<file path="src/rtl/frame_scheduler.sv">
// -----------------------------------------------------------------------------
// frame_scheduler
//
// Sequences one animation frame per accepted base tick: erase, state update,
// redraw. Each draw-datapath phase is started with a 1-cycle go pulse and
// completed by a done input sampled only while waiting for it. A reloading
// sub-divider marks every FRAME_DIV-th frame as "slow" so game logic can step
// at a lower rate. Ticks arriving while a frame is in flight are dropped and
// counted as misses.
//
// Optional feature (macro FRAME_WATCHDOG_EN):
//   When defined, each wait state is bounded to WD_CYCLES cycles. On expiry the
//   FSM proceeds as though done had been sampled and raises a sticky wd_err.
//   When undefined, wait states hold indefinitely and wd_err is tied to 0.
//
// Parameters:
//   FRAME_DIV  frames per slow_step (1..2**SUB_W)
//   SUB_W      width of the frame sub-divider counter
//   MISS_W     width of the saturating missed-tick counter
//   WD_CYCLES  watchdog limit per wait state (watchdog build only)
//
// Ports:
//   clock          in   system clock, rising edge
//   resetn         in   asynchronous active-low reset
//   enable         in   level, 1 = accept new frames
//   tick_in        in   1-cycle frame tick
//   erase_done     in   erase datapath finished (level or pulse)
//   draw_done      in   draw datapath finished (level or pulse)
//   clear_overrun  in   1-cycle pulse, clears overrun and miss_count
//   erase_go       out  1-cycle erase start pulse
//   update_go      out  1-cycle object-update pulse
//   draw_go        out  1-cycle draw start pulse
//   slow_step      out  pulse with update_go on every FRAME_DIV-th frame
//   busy           out  high whenever a frame is in progress
//   overrun        out  sticky dropped-tick flag
//   miss_count     out  saturating dropped-tick count
//   frame_count    out  accepted frames, wrapping 16-bit
//   wd_err         out  sticky watchdog error
// -----------------------------------------------------------------------------
module frame_scheduler #(
    parameter int FRAME_DIV = 30,
    parameter int SUB_W     = 5,
    parameter int MISS_W    = 8,
    parameter int WD_CYCLES = 1023
) (
    input  logic              clock,
    input  logic              resetn,
    input  logic              enable,
    input  logic              tick_in,
    input  logic              erase_done,
    input  logic              draw_done,
    input  logic              clear_overrun,
    output logic              erase_go,
    output logic              update_go,
    output logic              draw_go,
    output logic              slow_step,
    output logic              busy,
    output logic              overrun,
    output logic [MISS_W-1:0] miss_count,
    output logic [15:0]       frame_count,
    output logic              wd_err
);

    typedef enum logic [2:0] {
        S_IDLE   = 3'd0,
        S_ERASE  = 3'd1,
        S_WAIT_E = 3'd2,
        S_UPDATE = 3'd3,
        S_DRAW   = 3'd4,
        S_WAIT_D = 3'd5
    } state_t;

    state_t            r_state;
    state_t            w_next;
    logic [SUB_W-1:0]  r_sub;
    logic              r_slow;
    logic              r_overrun;
    logic [MISS_W-1:0] r_miss_count;
    logic [15:0]       r_frame_count;

    logic w_accept;
    logic w_miss;
    logic w_wd_expire;

    assign w_accept = (r_state == S_IDLE) && enable && tick_in;
    // Any tick outside IDLE is dropped, regardless of enable.
    assign w_miss   = (r_state != S_IDLE) && tick_in;

`ifdef FRAME_WATCHDOG_EN
    localparam int WD_W = $clog2(WD_CYCLES + 1);

    logic [WD_W-1:0] r_wd_cnt;
    logic            r_wd_err;
    logic            w_in_wait;
    logic            w_wd_fire;

    assign w_in_wait   = (r_state == S_WAIT_E) || (r_state == S_WAIT_D);
    // Counter holds 0 on the first wait cycle, so expiry at WD_CYCLES-1 gives
    // exactly WD_CYCLES cycles in the wait state.
    assign w_wd_expire = w_in_wait && (r_wd_cnt == WD_W'(WD_CYCLES - 1));
    // Only a real timeout is an error; a done arriving on the last cycle is not.
    assign w_wd_fire   = w_wd_expire &&
                         (((r_state == S_WAIT_E) && !erase_done) ||
                          ((r_state == S_WAIT_D) && !draw_done));

    always_ff @(posedge clock or negedge resetn) begin
        if (!resetn) begin
            r_wd_cnt <= '0;
            r_wd_err <= 1'b0;
        end else begin
            if (r_state != w_next) begin
                r_wd_cnt <= '0;
            end else if (w_in_wait) begin
                r_wd_cnt <= r_wd_cnt + 1'b1;
            end
            if (w_wd_fire) begin
                r_wd_err <= 1'b1;
            end
        end
    end

    assign wd_err = r_wd_err;
`else
    logic w_unused_wd;

    assign w_unused_wd = (WD_CYCLES == 0);
    assign w_wd_expire = 1'b0;
    assign wd_err      = 1'b0;
`endif

    // State register
    always_ff @(posedge clock or negedge resetn) begin
        if (!resetn) begin
            r_state <= S_IDLE;
        end else begin
            r_state <= w_next;
        end
    end

    // Next state and Moore-decoded outputs
    always_comb begin
        w_next    = r_state;
        erase_go  = 1'b0;
        update_go = 1'b0;
        draw_go   = 1'b0;
        slow_step = 1'b0;
        busy      = (r_state != S_IDLE);
        case (r_state)
            S_IDLE: begin
                if (w_accept) begin
                    w_next = S_ERASE;
                end
            end
            S_ERASE: begin
                erase_go = 1'b1;
                w_next   = S_WAIT_E;
            end
            S_WAIT_E: begin
                if (erase_done || w_wd_expire) begin
                    w_next = S_UPDATE;
                end
            end
            S_UPDATE: begin
                update_go = 1'b1;
                slow_step = r_slow;
                w_next    = S_DRAW;
            end
            S_DRAW: begin
                draw_go = 1'b1;
                w_next  = S_WAIT_D;
            end
            S_WAIT_D: begin
                if (draw_done || w_wd_expire) begin
                    w_next = S_IDLE;
                end
            end
            default: begin
                w_next = S_IDLE;
            end
        endcase
    end

    // Frame counter and slow-frame sub-divider, both advanced on accept.
    // The sub-divider starts at 0 so the first frame after reset is slow.
    always_ff @(posedge clock or negedge resetn) begin
        if (!resetn) begin
            r_frame_count <= 16'd0;
            r_sub         <= '0;
            r_slow        <= 1'b0;
        end else if (w_accept) begin
            r_frame_count <= r_frame_count + 16'd1;
            if (r_sub == '0) begin
                r_sub  <= SUB_W'(FRAME_DIV - 1);
                r_slow <= 1'b1;
            end else begin
                r_sub  <= r_sub - 1'b1;
                r_slow <= 1'b0;
            end
        end
    end

    // Overrun tracking; a miss in the same cycle as a clear wins and leaves
    // a count of one.
    always_ff @(posedge clock or negedge resetn) begin
        if (!resetn) begin
            r_overrun    <= 1'b0;
            r_miss_count <= '0;
        end else if (clear_overrun) begin
            r_overrun    <= w_miss;
            r_miss_count <= w_miss ? MISS_W'(1) : '0;
        end else if (w_miss) begin
            r_overrun <= 1'b1;
            if (r_miss_count != '1) begin
                r_miss_count <= r_miss_count + 1'b1;
            end
        end
    end

    assign overrun     = r_overrun;
    assign miss_count  = r_miss_count;
    assign frame_count = r_frame_count;

endmodule

</file>
<file path="config.mk">
export PLATFORM = asap7
export DESIGN_NAME = frame_scheduler
export DESIGN_NICKNAME = d
export VERILOG_FILES = /design/src/rtl/frame_scheduler.sv
export SDC_FILE = /design/constraint.sdc
export NUM_CORES = 1
export LEC_CHECK = 0
export ABC_AREA = 1
export BUFFER_PORTS_ARGS = -buffer_cell BUFx2_ASAP7_75t_R
export CORE_AREA = 1 1 9.1 9.3
export CORNER = TC
export DETAILED_ROUTE_END_ITERATION = 8
export DIE_AREA = 0 0 10.1 10.3
export PLACE_DENSITY = 0.75
export RECOVER_POWER = 50
export SYNTH_ARGS = -nofsm -noshare
export SYNTH_HDL_FRONTEND = slang
export SYNTH_SLANG_ARGS = --single-unit
</file>
<file path="constraint.sdc">
# times in ps, capacitances in fF
create_clock -name clock -period 230 [get_ports clock]
set_clock_uncertainty 20 [all_clocks]
set_input_delay 34.5 -clock clock [delete_from_list [all_inputs] [get_ports clock]]
set_output_delay 34.5 -clock clock [all_outputs]
set_load 2 [all_outputs]
</file>
<file path="asap7_excerpts/config.mk">
# Excerpt of asap7/config.mk
# The design's config.mk overrides what is set with ?=.
export DONT_USE_CELLS          = *x1p*_ASAP7* *xp*_ASAP7*
export DONT_USE_CELLS          += SDF* ICG*
export IO_PLACER_H             ?= M4
export IO_PLACER_V             ?= M5
export PLACE_DENSITY ?= 0.60
export MIN_ROUTING_LAYER       ?= M2
export MIN_CLK_ROUTING_LAYER   ?= M4
export MAX_ROUTING_LAYER       ?= M7
</file>
<file path="asap7_excerpts/tech.lef">
# Excerpt of asap7/lef/asap7_tech_1x_201209.lef
LAYER M1
  TYPE ROUTING ;
  DIRECTION VERTICAL ;
  PITCH 0.036 ;
  WIDTH 0.018 ;
END M1
LAYER M2
  TYPE ROUTING ;
  DIRECTION HORIZONTAL ;
  WIDTH 0.018 ;
  PITCH 0.045 0.036 ;
END M2
LAYER M3
  TYPE ROUTING ;
  DIRECTION VERTICAL ;
  PITCH 0.036 ;
  WIDTH 0.018 ;
END M3
LAYER M4
  TYPE ROUTING ;
  DIRECTION HORIZONTAL ;
  PITCH 0.048 ;
  WIDTH 0.024 ;
END M4
LAYER M5
  TYPE ROUTING ;
  DIRECTION VERTICAL ;
  PITCH 0.048 ;
  WIDTH 0.024 ;
END M5
LAYER M6
  TYPE ROUTING ;
  DIRECTION HORIZONTAL ;
  PITCH 0.064 ;
  WIDTH 0.032 ;
END M6
LAYER M7
  TYPE ROUTING ;
  DIRECTION VERTICAL ;
  PITCH 0.064 ;
  WIDTH 0.032 ;
  TYPE ROUTING ;
  DIRECTION VERTICAL ;
END M7
# Excerpt of asap7/lef/asap7sc7p5t_28_R_1x_220121a.lef
SITE asap7sc7p5t
  CLASS CORE ;
  SIZE 0.054 BY 0.270 ;
END asap7sc7p5t
</file>
<file path="asap7_excerpts/setRC.tcl">
# Excerpt of asap7/setRC.tcl
# kohm/um and fF/um, for estimates until the routed wires are extracted.
set_layer_rc -layer M2 -resistance 4.62311E-02 -capacitance 1.84542E-01
set_layer_rc -layer M3 -resistance 3.63251E-02 -capacitance 1.53955E-01
set_layer_rc -layer M4 -resistance 2.03083E-02 -capacitance 1.89434E-01
set_layer_rc -layer M5 -resistance 1.93005E-02 -capacitance 1.71593E-01
set_layer_rc -layer M6 -resistance 1.18619E-02 -capacitance 1.76146E-01
set_layer_rc -layer M7 -resistance 1.25311E-02 -capacitance 1.47030E-01
set_wire_rc -signal -resistance 3.23151E-02 -capacitance 1.73323E-01
set_wire_rc -clock -resistance 5.13971E-02 -capacitance 1.44549E-01
</file>
<file path="asap7_excerpts/cells.lib">
/* Excerpt of the cell library that the flow read, with its values unchanged. It holds, for a
   selection of cell families, the type with the most total area after synthesis (run 1). Some cells
   of the worst setup path after synthesis (run 1) are included. Some of that path's arcs have their
   delay table, with only the index points near the path's slews and loads. The other tables are
   samples, cut to their first index points. All files have the units and conditions of the first.
   Other cells, attributes and tables are omitted. */
/* asap7/lib/NLDM/asap7sc7p5t_INVBUF_RVT_TT_nldm_220122.lib.gz */
library (asap7sc7p5t_INVBUF_RVT_TT_nldm_211120) {
  delay_model : table_lookup;
  capacitive_load_unit (1,ff);
  leakage_power_unit : "1pW";
  time_unit : "1ps";
  voltage_unit : "1V";
  input_threshold_pct_fall : 50;
  input_threshold_pct_rise : 50;
  nom_temperature : 25;
  nom_voltage : 0.7;
  output_threshold_pct_fall : 50;
  output_threshold_pct_rise : 50;
  slew_lower_threshold_pct_fall : 10;
  slew_lower_threshold_pct_rise : 10;
  slew_upper_threshold_pct_fall : 90;
  slew_upper_threshold_pct_rise : 90;
  operating_conditions (PVT_0P7V_25C) {
    process : 1;
    temperature : 25;
    voltage : 0.7;
  }
  lu_table_template (delay_template_7x7_x1) {
    variable_1 : input_net_transition;
    variable_2 : total_output_net_capacitance;
  }
  cell (BUFx12f_ASAP7_75t_R) {
    area : 0.26244;
    pin (Y) {
      direction : output;
      function : "A";
      max_capacitance : 368.64;
      timing () {
        related_pin : "A";
        timing_sense : positive_unate;
        timing_type : combinational;
        cell_fall (delay_template_7x7_x1) {
          index_1 ("10, 20, 40");
          index_2 ("11.52, 23.04");
          values ( \
            "20.4883, 24.4453", \
            "23.9807, 27.9103", \
            "30.0249, 34.0631" \
          );
        }
      }
    }
    pin (A) {
      direction : input;
      capacitance : 2.34288;
      rise_capacitance : 2.34288;
      fall_capacitance : 2.34141;
    }
  }
  cell (INVx1_ASAP7_75t_R) {
    area : 0.04374;
    leakage_power () {
      value : 51.1588;
    }
    pin (Y) {
      direction : output;
      function : "!A";
      max_capacitance : 46.08;
    }
    pin (A) {
      direction : input;
      capacitance : 0.619928;
      rise_capacitance : 0.619928;
      fall_capacitance : 0.619647;
    }
  }
}
/* asap7/lib/NLDM/asap7sc7p5t_SEQ_RVT_TT_nldm_220123.lib */
library (asap7sc7p5t_SEQ_RVT_TT_nldm_220123) {
  lu_table_template (delay_template_7x7) {
    variable_1 : input_net_transition;
    variable_2 : total_output_net_capacitance;
  }
  power_lut_template (passive_power_template_7x1) {
    variable_1 : input_transition_time;
  }
  cell (DFFASRHQNx1_ASAP7_75t_R) {
    area : 0.37908;
    leakage_power () {
      value : 288.555;
    }
    pin (QN) {
      direction : output;
      function : "IQN";
      max_capacitance : 46.08;
      timing () {
        related_pin : "CLK";
        timing_sense : non_unate;
        timing_type : rising_edge;
        cell_fall (delay_template_7x7) {
          index_1 ("5, 10, 20");
          index_2 ("2.88, 5.76");
          values ( \
            "67.2161, 80.6453", \
            "68.9454, 82.3745", \
            "72.3062, 85.7377" \
          );
        }
      }
    }
    pin (CLK) {
      direction : input;
      capacitance : 0.462899;
      rise_capacitance : 0.462899;
      fall_capacitance : 0.461096;
      internal_power () {
        when : "(!D * !RESETN * !SETN * !QN)";
        rise_power (passive_power_template_7x1) {
          index_1 ("5, 10");
          values ( \
            "0.267014, 0.264108" \
          );
        }
      }
    }
    pin (D) {
      direction : input;
      capacitance : 0.561679;
      rise_capacitance : 0.561679;
      fall_capacitance : 0.558755;
    }
    pin (RESETN) {
      direction : input;
      capacitance : 0.73979;
      rise_capacitance : 0.73979;
      fall_capacitance : 0.737324;
    }
    pin (SETN) {
      direction : input;
      capacitance : 1.07945;
      rise_capacitance : 1.07724;
      fall_capacitance : 1.07945;
    }
    ff (IQN,IQNN) {
      clear : "!SETN";
      clocked_on : "CLK";
      next_state : "!D";
      preset : "!RESETN";
    }
  }
}
/* asap7/lib/NLDM/asap7sc7p5t_SIMPLE_RVT_TT_nldm_211120.lib.gz */
library (asap7sc7p5t_SIMPLE_RVT_TT_nldm_211120) {
  lu_table_template (delay_template_7x7_x1) {
    variable_1 : input_net_transition;
    variable_2 : total_output_net_capacitance;
  }
  power_lut_template (power_template_7x7_x1) {
    variable_1 : input_transition_time;
    variable_2 : total_output_net_capacitance;
  }
  cell (NAND2x1_ASAP7_75t_R) {
    area : 0.08748;
    leakage_power () {
      value : 91.2355;
    }
    pin (Y) {
      direction : output;
      function : "(!A) + (!B)";
      max_capacitance : 46.08;
      internal_power () {
        related_pin : "B";
        rise_power (power_template_7x7_x1) {
          index_1 ("5, 10");
          index_2 ("0.72, 1.44");
          values ( \
            "0.193895, 0.201608", \
            "0.186267, 0.19231" \
          );
        }
      }
    }
    pin (A) {
      direction : input;
      capacitance : 0.990183;
      rise_capacitance : 0.990183;
      fall_capacitance : 0.953971;
    }
    pin (B) {
      direction : input;
      capacitance : 0.990331;
      rise_capacitance : 0.988843;
      fall_capacitance : 0.990331;
    }
  }
  cell (NAND3x2_ASAP7_75t_R) {
    area : 0.2916;
    pin (Y) {
      direction : output;
      function : "(!A) + (!B) + (!C)";
      max_capacitance : 92.16;
      timing () {
        related_pin : "B";
        timing_sense : negative_unate;
        timing_type : combinational;
        cell_rise (delay_template_7x7_x1) {
          index_1 ("20, 40, 80, 160");
          index_2 ("5.76, 11.52");
          values ( \
            "26.8154, 38.4774", \
            "34.2778, 45.954", \
            "46.7584, 60.8962", \
            "64.6676, 83.5787" \
          );
        }
      }
    }
    pin (A) {
      direction : input;
      capacitance : 2.64384;
      rise_capacitance : 2.63564;
      fall_capacitance : 2.64384;
    }
    pin (B) {
      direction : input;
      capacitance : 2.58437;
      rise_capacitance : 2.58437;
      fall_capacitance : 2.48256;
    }
    pin (C) {
      direction : input;
      capacitance : 2.38467;
      rise_capacitance : 2.38467;
      fall_capacitance : 2.26772;
    }
  }
  cell (NOR2x1_ASAP7_75t_R) {
    area : 0.08748;
    leakage_power () {
      value : 82.0628;
    }
    pin (Y) {
      direction : output;
      function : "(!A * !B)";
      max_capacitance : 46.08;
    }
    pin (A) {
      direction : input;
      capacitance : 1.00136;
      rise_capacitance : 0.963743;
      fall_capacitance : 1.00136;
    }
    pin (B) {
      direction : input;
      capacitance : 1.01718;
      rise_capacitance : 1.01718;
      fall_capacitance : 1.01471;
    }
  }
  cell (NOR2x2_ASAP7_75t_R) {
    area : 0.1458;
    pin (Y) {
      direction : output;
      function : "(!A * !B)";
      max_capacitance : 92.16;
      timing () {
        related_pin : "B";
        timing_sense : negative_unate;
        timing_type : combinational;
        cell_fall (delay_template_7x7_x1) {
          index_1 ("40, 80");
          index_2 ("2.88, 5.76, 11.52");
          values ( \
            "19.7415, 26.3428, 36.6075", \
            "26.1443, 35.2838, 48.8873" \
          );
        }
      }
    }
    pin (A) {
      direction : input;
      capacitance : 1.93079;
      rise_capacitance : 1.86264;
      fall_capacitance : 1.93079;
    }
    pin (B) {
      direction : input;
      capacitance : 2.05083;
      rise_capacitance : 2.05083;
      fall_capacitance : 2.04352;
    }
  }
}
</file>
== The excerpt's cells in the synthesized netlist (run 1) ==
{| class="wikitable"
|+ Instances and area
! library cell !! number !! total area (µm²)
|-
| DFFASRHQNx1 || 34 || 12.889
|-
| NAND2x1 || 28 || 2.449
|-
| NOR2x1 || 24 || 2.100
|-
| INVx1 || 42 || 1.837
|-
| NAND3x2 || 3 || 0.875
|-
| NOR2x2 || 5 || 0.729
|-
| BUFx12f || 1 || 0.262
|-
| other types (22) || 100 || 11.854
|-
| total || 237 || 32.995
|}

== Slew, load and delay along the worst setup path after synthesis (run 1) ==
OpenSTA, ideal clock, no wires.

* Path kind: register to register
* Clock arrival at the launching flip-flop: 0.0 ps

{| class="wikitable"
|+ Arcs
! library cell !! timing arc !! edges !! slew at the input (ps) !! load (fF) !! cell delay (ps)
|-
| DFFASRHQNx1 || CLK->QN || rise->fall || 0.0 || 5.75 || 78.8
|-
| NAND3x2 || B->Y || fall->rise || 56.3 || 6.09 || 40.1
|-
| NOR2x2 || B->Y || rise->fall || 45.3 || 5.90 || 27.8
|-
| BUFx12f || A->Y || fall->fall || 30.5 || 13.48 || 27.8
|-
| NAND3x1 || A->Y || fall->rise || 14.0 || 2.27 || 19.4
|-
| NOR3x1 || A->Y || rise->fall || 32.8 || 2.04 || 21.8
|-
| NOR2x2 || B->Y || fall->rise || 26.8 || 0.56 || 11.2
|}

* Arrival: 226.9 ps
* Required time: 188.5 ps
* Setup slack: -38.4 ps

==> results.md, run 1 <==
Clock network:
- Clock tree synthesis inserted a total of 5 buffers.
- Clock latency on the worst-skew pair, taken at its later pin, is 53 ps.
- After clock tree synthesis, the clock-pin slew on the worst setup and hold paths is 34 ps.
- In this run the deepest clock path goes through 2 buffers.
- The root buffer cell chosen for the clock tree is BUFx2.
- TritonCTS built the clock tree.
- The deepest level of the CTS H-tree is 2.
- The clock drives 34 sinks.

Setup path:
- STA puts the critical path data arrival time at 222 ps.
- The setup path with the least slack is of type register to primary output.
- Measured in cells, the most critical reg-to-reg path has a length of 7.
- STA classifies the critical path endpoint as a primary output.
- The slack of the worst reg-to-reg path is -34 ps.
- The sort of element at the start of the critical path is a register.
- The launching point of the worst reg2reg path is r_state[0].
- The worst register-to-register path ends at r_sub[1].
- For the worst setup path, the data required time is 176 ps.
- The worst-path maximum fanout is 2.

Drt:
- The first detailed-routing pass took 4 iterations.
- For this run, design rule violations remaining after detail routing come to 0.
- In the routed layout, each cell is associated on average with a via count of 5.658.
- The total routed wire length on the M2 layer is 279 um.
- The final layout contains routed wiring with a total length of 773 um.
- The M4 wire length is 64 um.
- The first routing iteration left 35 violations.
- In the detailed route, the total length drawn on M3 is 410 um.
- Once detail routing completed, the nets flagged for antenna violations numbered 0.
- The average detailed-routed wire length per instance is 1.621 um.
- The count of vias placed by the detailed router is 2699.

Min path:
- The path type of the worst min-delay path is input pin to async pin.

Job:
- The number of max-capacitance violations reported is 0.

GRT:
- The overall global routing resource usage is 8.684%.
- Summed over all layers, the global routing overflow is 0.
- The global-route wire length before repair is 1162 um.
- The number of global-route vias before repair is 2590.
- Entering global routing, the biggest net connects 35 pins.

Floorplanning:
- Row generation in the floorplan step produced 30 rows.
- The initial standard-cell utilization of the core is 50.63%.
- The chip height is 10.30 um.
- During I/O placement, the number of pins put on the boundary was 38.
- In this run the standard cell core region covers 65.17 um^2.
- Measured along the x axis, the die boundary spans 10.10 um.
- The die footprint is 104.0 um^2.

STA:
- The share of the cycle needed by the critical path after routing is 120.3%.
- Setup violations remaining at the end of the flow were counted as 42.
- The accumulated negative setup slack is -971.4 ps.
- In this run the tightest slew margin relative to its limit is 52.18%.
- The time the worst path needs with I/O delays and setup is 276.6 ps.
- In the post-route analysis, the smallest setup slack over all paths is -46.59 ps.
- The worst hold slack across all endpoints is -2.716 ps.
- The final-report max-slew violation count is 0.
- The final-report hold violation count is 10.
- The highest attainable clock frequency is 3615 MHz.
- Setup repair after global routing could not meet its margin everywhere.
- The slew of the pin with the lowest slew margin is 153.0 ps.

Placed design:
- The half-perimeter wire length after placement is 477.6 um.
- The weighted congestion at the end of routability-driven global placement is 0.5621.
- Buffers placed on the I/O ports in this run total 36.
- OpenSTA, run right after detailed placement, puts the worst setup slack at -24.61 ps.

Final layout:
- The final layout contains 423 nets.
- The area growth from synthesis to final layout is 58.11%.
- After filler insertion, the fill cell instance count of the layout stands at 281.
- 0 antenna diodes ended up in the layout.
- Cells with a size suffix above 1 make up 55.88% of the layout.
- The final core utilization is 80.04%.

Pwr:
- The leakage power summed over all cells is 53.91 nW.
- For this design the ratio of total power to cell area is 16730 nW/um^2.
- After layout, the design draws a total of 0.8729 mW.
- The worst-case IR drop observed on VDD is 6.394 mV.

Synth:
- The synthesized netlist occupies a cell area of 33.00 um^2.
- Of the synthesized area, sequential elements account for 39.06%.
- After synthesis, the mean cell area works out to 0.1392 um^2.
- The number of instances in the synthesized netlist is 237.
- Synthesis inferred 34 register bits.
- The number of distinct standard cells referenced by the synthesized netlist is 29.
- For this run, the number of Yosys warnings is 1.

Status:
- The flow ran to the end, but the final reports show violations.
- The final reports fail on hold timing, setup timing.
-- sequential cells by signal, indices dropped and copies added, names as in the netlist --
name,cells
frame_count,16
r_slow,1
r_state,3
miss_count,8
overrun,1
r_sub,5
-- what timing repair did --
item | 4_1_cts | 5_1_grt
setup endpoints to repair | 52 | 58
hold buffers | 4 | 0
pin swaps | 15 | 9
endpoints found under the hold margin | 37 | 0
gates resized for setup | 60 | 30
setup buffers | 46 | 10
-- worst max path at each step --
stage	from	endpoint	slack, ps
after floorplan	r_state[1]	frame_count[8]	-37
after global placement	r_state[2]	frame_count[11]	-19
after detailed placement	r_state[2]	frame_count[9]	-25
after CTS	r_state[0]	slow_step	-48
after global routing	r_state[0]	erase_go	-53
final	r_state[0]	slow_step	-47
-- synthesized netlist by cell type (all sizes together) --
master	instances	area, um^2
XNOR2	3	0.4811
INV	45	2.012
AOI21	8	0.9331
OR3	3	0.2624
TIEHI	1	0.04374
BUF	5	0.6853
AND3	11	0.9623
NOR2	29	2.829
OA21	7	0.7144
DFFASRHQN	34	12.89
NOR3	8	1.283
AO21	5	0.4374
AND2	9	0.7873
OAI21	12	1.400
AO221	1	0.1458
AO32	1	0.1166
NAND3	10	1.997
TIELO	1	0.04374
NAND2	33	3.178
XOR2	11	1.793
-- through the flow --
step                std cells  area [um^2]
floorplan                 270        34.92
CTS                       467        49.98
detailed placement        410        43.30
finish                    477        52.17
global route              477        52.17
global placement          410        43.30
-- cells by family after synthesis --
logic type      count (synthesis)  synth area share, %
compound gates                 34                11.36
simple gates                  103                34.25
other cells                     2               0.2651
buf+inv                        50                8.175
flops                          34                39.06
xor+xnor                       14                6.894
-- worst max-delay path, stage by stage (launching register included) --
cell,delay [ps]
DFFASRHQNx1,68
BUFx3,26
INVx2,9
AND3x4,29
AND2x4,20
BUFx6f,15
-- per-layer routing --
metal / track usage [%] / vias to the layer above / part of all wire (%)
M2: 19.43 / 1475 / 36
M4: 2.309 / 26 / 8.3
M1: - / 1043 / -
M7: 0 / - / 0
M6: 0 / 0 / 0
M3: 17.88 / 155 / 53
M5: 2.622 / 0 / 2.5
-- cell usage in the layout (no fill, tap or decap), types with 3 or more instances in the layout --
cell / n
BUFx3: 92
DFFASRHQNx1: 34
TIEHIx1: 34
BUFx6f: 31
BUFx2: 26
NAND2x1: 21
INVx1: 20
NOR2x1: 20
INVx2: 17
NAND2x2: 12
OAI21x1: 12
AND3x1: 9
NOR2x2: 9
XOR2x2: 9
NOR3x1: 8
AOI21x1: 8
INVx3: 7
AND2x2: 7
OA21x2: 7
NAND3x2: 5
AO21x1: 5
NAND3x1: 5
XNOR2x2: 3
OR3x1: 3
-- cell type report --
| type | instances | area [um^2] | share of cell area, % |
|---|---|---|---|
| tie | 35 | 1.531 | 2.935 |
| inverter | 45 | 2.464 | 4.723 |
| multi-input combinational | 151 | 18.57 | 35.61 |
| sequential | 34 | 12.89 | 24.71 |
| clock buffer | 8 | 0.8165 | 1.565 |
| tap | 60 | 1.750 | 3.354 |
| timing repair buffer | 144 | 14.14 | 27.11 |
-- power breakdown --
part	switching [mW]	leakage [nW]	internal (mW)	total (mW)
Combinational	0.242	47.4	0.279	0.521
Sequential	0.0356	5.56	0.197	0.233
Clock	0.0600	0.955	0.0589	0.119
Total	0.338	53.9	0.535	0.873
Note: power is estimated with default switching activity, not from simulation.
==> run 2: changes to the inputs <==
MAX_ROUTING_LAYER = M5   (was unset)
==> results.md, run 2 (synthesis results as in run 1) <==
Min path:
- The startpoint identified for the worst hold timing path is clear_overrun.
- The worst hold endpoint is overrun.
- The instance count along the most critical hold path is 4.
- The worst hold path belongs to the class input pin to register.

Status:
- The run finished, with violations left.
- The checks that failed: setup timing.

Floorplanning:
- The initial standard-cell utilization of the core is 50.63% (unchanged).
- The die footprint is 104.0 um^2 (unchanged).
- The I/O pin total is 38 (unchanged).
- The number of rows created at floorplan is 30 (unchanged).
- The chip height is 10.30 um (unchanged).
- The width of the die is 10.10 um (unchanged).
- The standard cell core area was 65.17 um^2 (unchanged).

STA:
- Setup repair after global routing could not meet its margin everywhere.
- The share of the cycle needed by the critical path after routing is 121.4% (+1.1 points).
- The final-report hold violation count is 0 (-10).
- The number of endpoints failing setup at the final stage is 42 (unchanged).
- The worst path setup slack after routing is -49.22 ps (-2.629 ps).
- The final-report max-slew violation count was 0 (unchanged).
- The accumulated negative setup slack is -920.8 ps (+50.66 ps).
- The time the worst path needs with I/O delays and setup is 279.2 ps (+2.629 ps).
- The worst-case headroom to the max-slew limit came to 52.93% (+0.75 points).
- The slew of the pin with the lowest slew margin is 150.6 ps (-2.412 ps).
- The highest attainable clock frequency was 3581 MHz (-0.94%).

Clock network:
- The clock slew at the register clock pins of the worst setup and hold paths is 32 ps (-2 ps).
- The TritonCTS clock tree is built.
- The clock latency on the worst-skew pair is 52 ps (about the same).
- The number of buffers between clock root and the deepest sink is 2 (unchanged).
- The CTS root buffer is BUFx2.
- The total clock sinks was 34 (unchanged).
- The deepest level of the CTS H-tree is 2 (unchanged).
- The number of buffers created by CTS is 5 (unchanged).

Final layout:
- The fill cell instance count of the final layout is 263 (-6.4%).
- The number of nets in the layout is 425 (+0.47%).
- The most common library cell in the layout ignoring fill and taps is BUFx3.
- The footprint of the flip-flops and latches is 12.89 um^2 (unchanged).
- In the layout the commonest cells are BUFx3 (94), DFFASRHQNx1 (34), TIEHIx1 (34), BUFx6f (31), BUFx2 (27).
- The final core utilization came to 80.00% (about the same).
- The number of diodes is 0 (unchanged).
- The area of combinational cells with multiple inputs is 18.43 um^2 (-0.78%).
- The fraction of layout cells with a size suffix above 1 was 56.09% (+0.21 points).
- The area growth from synthesis to final layout was 58.02% (about the same).
- The flip-flop count of the largest register after layout is 16 (unchanged).

Setup path:
- In this run the critical register-to-register path is launched from r_state[1].
- The depth of the most critical reg-to-reg path came to 9 (+2).
- The worst-path maximum fanout is 2 (unchanged).
- The worst register-to-register path ends at miss_count[4].
- The worst setup path is launched from a register.
- The slack of the worst reg-to-reg path is -31 ps (+3 ps).
- The data required time of the critical path is 176 ps (about the same).
- The type of the worst setup path is register to primary output.
- The critical path arrival was 225 ps (+3 ps).
- STA classifies the critical path endpoint as a primary output.

Drt:
- The count of vias placed by the detailed router came to 2696 (-0.11%).
- The number of design-rule violations left by the first detailed-router iteration is 31 (-11%).
- The residual antenna-violating net count after detailed routing is 0 (unchanged).
- The number of detailed-route iterations in the first pass is 4 (unchanged).
- The average detailed-routed wire length per instance was 1.549 um (-4.4%).
- The aggregate routed wire length is 742 um (-4.0%).
- The count of unresolved DRC violations after routing came to 0 (unchanged).
- The per-cell via count in the routed design is 5.628 (-0.53%).

Pwr:
- The power per unit of standard cell area came to 16670 nW/um^2 (-0.38%).
- The highest ir drop seen on vdd is 4.946 mV (-23%).
- The leakage power summed over all cells is 53.54 nW (-0.70%).

Placed design:
- The weighted congestion at the end of routability-driven global placement is 0.6121 (+8.9%).
- The half-perimeter wire length after placement was 480.6 um (+0.63%).
- The number of I/O port buffers is 36 (unchanged).

GRT:
- The number of global-route vias before repair came to 2551 (-1.5%).
- The remaining global-route overflow came to 0 (unchanged).
- The pin count of the biggest net entering global routing is 35 (unchanged).
- The global-route wire length before repair was 1132 um (-2.6%).
- The overall global routing resource usage is 11.03% (+2.3 points).

Job:
- The number of max-capacitance violations reported was 0 (unchanged).
## run 2: layout make-up
class	instances	share of cell area, %
multi-input combinational	151	35.35
timing repair buffer	146	27.38
sequential	34	24.72
inverter	45	4.698
tap	60	3.356
tie	35	2.936
clock buffer	8	1.566
## run 2: what timing repair did
| item | in CTS | in global routing |
|---|---|---|
| pin swaps | 22 | 12 |
| resized for setup | 57 | 28 |
| hold buffers | 6 | 0 |
| hold endpoints to repair | 37 | 0 |
| setup endpoints to repair | 53 | 58 |
| setup buffers | 42 | 16 |
## run 2: worst max path at each step
stage	start	to	slack [ps]	cells past startpoint
5_1_grt	r_state[0]	slow_step	-57	5
2_1_floorplan	r_state[1]	frame_count[8]	-37	5
4_1_cts	r_state[0]	slow_step	-49	5
3_3_place_gp	r_state[2]	frame_count[11]	-19	7
3_5_place_dp	r_state[2]	frame_count[11]	-23	7
6_report	r_state[0]	slow_step	-49	5
## run 2: power by group
group | total, mW | internal [mW] | switching, mW | leakage, nW
Clock | 0.117 | 0.0589 | 0.0577 | 0.955
Combinational | 0.520 | 0.278 | 0.242 | 47.0
Sequential | 0.232 | 0.197 | 0.0350 | 5.56
Total | 0.869 | 0.535 | 0.335 | 53.5
## run 2: critical path: stages (launching register included)
cell and delay [ps]:
DFFASRHQNx1 67, BUFx3 26, INVx2 9, AND3x1 29
AND2x2 24, BUFx6f 17
## run 2: stage by stage
stage | power (mW) | setup slack, ps | std cells | area (um^2) | hold slack [ps]
after floorplan | 0.4858 | -36.84 | 270 | 34.92 | -6.663
after global placement | 0.6062 | -18.87 | 410 | 43.30 | 38.23
after detailed placement | 0.6113 | -23.04 | 410 | 43.30 | 38.42
after CTS | 0.8205 | -49.40 | 464 | 49.66 | 3.184
after global routing | 0.8967 | -57.17 | 479 | 52.14 | 3.440
final | 0.8692 | -49.22 | 479 | 52.14 | 5.342
## run 2: per-layer routing
layer	track usage [%]	routed length (um)	vias up
M5	2.503	23	0
M7	-	0	-
M6	-	0	0
M4	2.548	59	32
M3	16.76	383	152
M2	19.55	276	1466
M1	-	-	1046
==> run 3: changes to the inputs <==
ABC_AREA = 0   (was 1)
CORE_AREA = 1 1 8.3 8.5   (was 1 1 9.1 9.3)
DIE_AREA = 0 0 9.3 9.5   (was 0 0 10.1 10.3)
PLACE_DENSITY = 0.74   (was 0.75)
==> results.md, run 3 <==
Status:
- The run finished, with violations left.
- The final reports fail on hold timing, setup timing.

Setup path:
- The slowest cell on the critical path is DFFASRHQNx1.
- The depth of the most critical reg-to-reg path was 6 (-3).
- The type of the worst setup path is register to register.
- The sort of element at the start of the critical path is a register.
- The worst-path maximum fanout is 8 (+6).
- The signal on the critical path passes through AND3x4 -> INVx4 -> OR5x1 -> BUFx6f -> OR3x1 -> XNOR2x2.
- The family of cells with the greatest summed delay on the critical path is simple AND/OR/NAND/NOR gates.
- The data required time of the critical path is 245 ps (+69 ps).
- The worst setup path is captured at a register.
- The stage delay of the slowest cell on the critical path came to 69 ps (+2 ps).
- The depth of the critical timing path with buffers and inverters included is 6 (+1).
- The buffering stage count on the worst path with inverters included is 2 (-1).
- The critical path arrival was 304 ps (+79 ps).

Floorplanning:
- The number of rows created at floorplan came to 27 (-10%).
- The width of the die is 9.300 um (-7.9%).
- The I/O pin total was 38 (unchanged).
- The chip height is 9.500 um (-7.8%).
- The standard cell core area is 52.75 um^2 (-19%).
- The die footprint is 88.35 um^2 (-15%).
- The initial standard-cell utilization of the core is 48.65% (-2.0 points).

Job:
- The number of max-capacitance violations reported came to 0 (unchanged).

Final layout:
- The library cell used most frequently in the layout, excluding fill and tap cells, is BUFx3.
- The number of nets in the layout is 314 (-26%).
- The area of combinational cells with multiple inputs is 10.72 um^2 (-42%).
- The footprint of the flip-flops and latches came to 12.89 um^2 (unchanged).
- The number of diodes is 0 (unchanged).
- The cell area after layout was 38.65 um^2 (-26%).
- The non-filler instance count after layout came to 360 (-25%).
- The fill cell instance count of the final layout is 253 (-3.8%).
- The flip-flop count of the largest register after layout is 16 (unchanged).
- From synthesis to final layout, the design area changed by 50.62%.
- The top cell types in the final layout, fill and taps aside, are BUFx3 (64), DFFASRHQNx1 (34), TIEHIx1 (34), BUFx2 (26), INVx1 (19).
- The fraction of layout cells with a size suffix above 1 is 51.63% (-4.5 points).
- The final core utilization was 73.27% (-6.7 points).

Placed design:
- The pre-CTS setup slack came to -49.88 ps (-26.84 ps).
- The number of placed instances, taps included is 321 (-22%).
- The placement-stage cell area is 33.50 um^2 (-23%).
- The weighted congestion at the end of routability-driven global placement was 0.5589 (-8.7%).
- The half-perimeter wire length after placement is 336.7 um (-30%).
- The number of I/O port buffers was 36 (unchanged).

Drt:
- The per-cell via count in the routed design is 5.639 (+0.19%).
- The residual antenna-violating net count after detailed routing is 0 (unchanged).
- The detailed-routed wire length on M3 came to 264 um (-31%).
- The count of vias placed by the detailed router was 2030 (-25%).
- The average detailed-routed wire length per instance is 1.486 um (-4.1%).
- The M4 wire length came to 46 um (-22%).
- The total routed wire length on the M2 layer is 200 um (-28%).
- The number of detailed-route iterations in the first pass is 4 (unchanged).
- The count of unresolved DRC violations after routing is 0 (unchanged).
- The aggregate routed wire length is 535 um (-28%).
- The number of design-rule violations left by the first detailed-router iteration was 50 (+61%).

Pwr:
- The power per unit of standard cell area came to 19410 nW/um^2 (+16%).
- The post-route total power is 0.7502 mW (-14%).
- The highest ir drop seen on vdd came to 5.416 mV (+9.5%).
- The leakage power summed over all cells is 33.31 nW (-38%).

Synth:
- The register bit total from synthesis is 34 (unchanged).
- Yosys attributes the largest share of cell area to DFFASRHQNx1 (50%), XNOR2x2 (9.4%), INVx1 (6.1%).
- The most used flip-flop cell after synthesis is DFFASRHQNx1.
- The portion of synthesized cell area occupied by the leading cell type is 50.23% (+11 points).
- The total of warnings raised by yosys was 1 (unchanged).
- Among all cell types in the netlist, the one instantiated most often is INVx1.
- After synthesis, the most frequently instantiated cells are INVx1 (36), DFFASRHQNx1 (34), XNOR2x2 (15).
- The number of instances in the synthesized netlist is 173 (-27%).
- The share of flip-flops with an asynchronous set or reset after synthesis came to 100.0% (unchanged).
- The number of distinct standard cells referenced by the synthesized netlist was 29 (unchanged).
- The average footprint of a synthesized cell came to 0.1483 um^2 (+6.5%).
- The post-synthesis instance area is 25.66 um^2 (-22%).
- The sequential element share of the synthesized area is 50.23% (+11 points).
- The largest area contributor in the synthesized netlist is DFFASRHQNx1.

STA:
- The accumulated negative setup slack came to -1266 ps (-345.1 ps).
- The worst path setup slack after routing was -59.51 ps (-10.30 ps).
- The worst hold slack across all endpoints was -0.4613 ps (-5.804 ps).
- The number of endpoints failing setup at the final stage is 36 (-14%).
- The share of the cycle needed by the critical path after routing came to 125.9% (+4.5 points).
- The worst-case headroom to the max-slew limit came to 50.85% (-2.1 points).
- The highest attainable clock frequency is 3454 MHz (-3.6%).
- The time the worst path needs with I/O delays and setup is 289.5 ps (+10.30 ps).
- The final-report hold violation count was 1 (+1).
- Setup repair after global routing could not meet its margin everywhere.
- The final-report max-slew violation count was 0 (unchanged).
- The slew of the pin with the lowest slew margin is 157.3 ps (+6.661 ps).

GRT:
- The number of global-route vias before repair was 1954 (-23%).
- The global-route wire length before repair is 820 um (-28%).
- The overall global routing resource usage is 9.333% (-1.7 points).
- The pin count of the biggest net entering global routing is 35 (unchanged).
- The remaining global-route overflow came to 0 (unchanged).

Clock network:
- The number of buffers created by CTS is 5 (unchanged).
- The clock latency on the worst-skew pair is 51 ps (about the same).
- The deepest level of the CTS H-tree was 2 (unchanged).
- The number of buffers between clock root and the deepest sink was 2 (unchanged).
- The tree is rooted in a BUFx2.
- The TritonCTS clock tree is built.
- The total clock sinks is 34 (unchanged).
- The clock slew at the register clock pins of the worst setup and hold paths came to 32 ps (about the same).

Min path:
- The min-delay analysis places its worst path in the category input pin to async pin.
run 3: changes by cell type after synthesis, moves of 6 or more:
cell | before | now
NAND2x1 | 28 | 6
NOR2x1 | 24 | 6
XNOR2x2 | 3 | 15
OAI21x1 | 12 | 2
OR3x1 | 3 | 12
NOR3x1 | 8 | 0
XOR2x2 | 9 | 1
NAND3x1 | 7 | 0
INVx1 | 42 | 36
OR2x2 | 0 | 6
run 3: logic make-up (layout without fill, tap and decap cells):
kind of cell / count (synthesis) / after routing / synth area share [%]
other: 2 / 35 / 0.3409
AOI/OAI and AO/OA: 18 / 18 / 7.841
xor gates and xnor gates: 19 / 19 / 12.05
buffers and inverters: 44 / 144 / 9.034
and+or+nand+nor: 56 / 56 / 20.51
DFF: 34 / 34 / 50.23
run 3: cell type report:
cell class,count,area share (%)
inverter,37,5.017
tap,54,4.074
tie,35,3.961
clock buffer,6,1.396
timing repair buffer,101,24.48
sequential,34,33.35
multi-input combinational,93,27.73
run 3: power breakdown:
| group | internal [mW] | leakage (nW) | switching, mW |
|---|---|---|---|
| clock | 0.0368 | 0.580 | 0.0558 |
| sequential | 0.203 | 5.68 | 0.0308 |
| combinational | 0.246 | 27.0 | 0.177 |
run 3: timing repair:
item                                    4_1_cts  5_1_grt
resized for setup                            32       33
pin swaps                                    22        9
hold buffers                                  6        0
cloned                                        0        0
setup buffers                                19       14
hold endpoints to repair                     41        0
endpoints found under the setup margin       41       53
run 3: worst reg2reg max path, delay by kind of cell (launching register included):
kind	cells	stage delay, ps
xor+xnor	1	29
flops	1	69
buf+inv	2	35
simple gates	3	120
run 3: final timing paths:
| check | startpoint | endpoint | slack (ps) |
|---|---|---|---|
| worst max register to register | r_state[0] | frame_count[7] | -60 |
| worst max-delay path | r_state[0] | frame_count[7] | -60 |
| max in group asynchronous | resetn | frame_count[13] | 154 |
| worst min register to register | overrun | overrun | 35 |
| worst min-delay path | resetn | frame_count[9] | -0.5 |
| min in group clock | clear_overrun | miss_count[4] | 10 |
run 3: per-layer routing:
| layer | up-vias | share of wire (%) | track usage, % |
|---|---|---|---|
| M2 | 1110 | 37 | 15.63 |
| M1 | 775 | - | - |
| M4 | 30 | 8.6 | 2.021 |
| M3 | 115 | 49 | 13.99 |
| M5 | 0 | 4.5 | 3.531 |
| M7 | - | 0 | - |
| M6 | 0 | 0 | - |
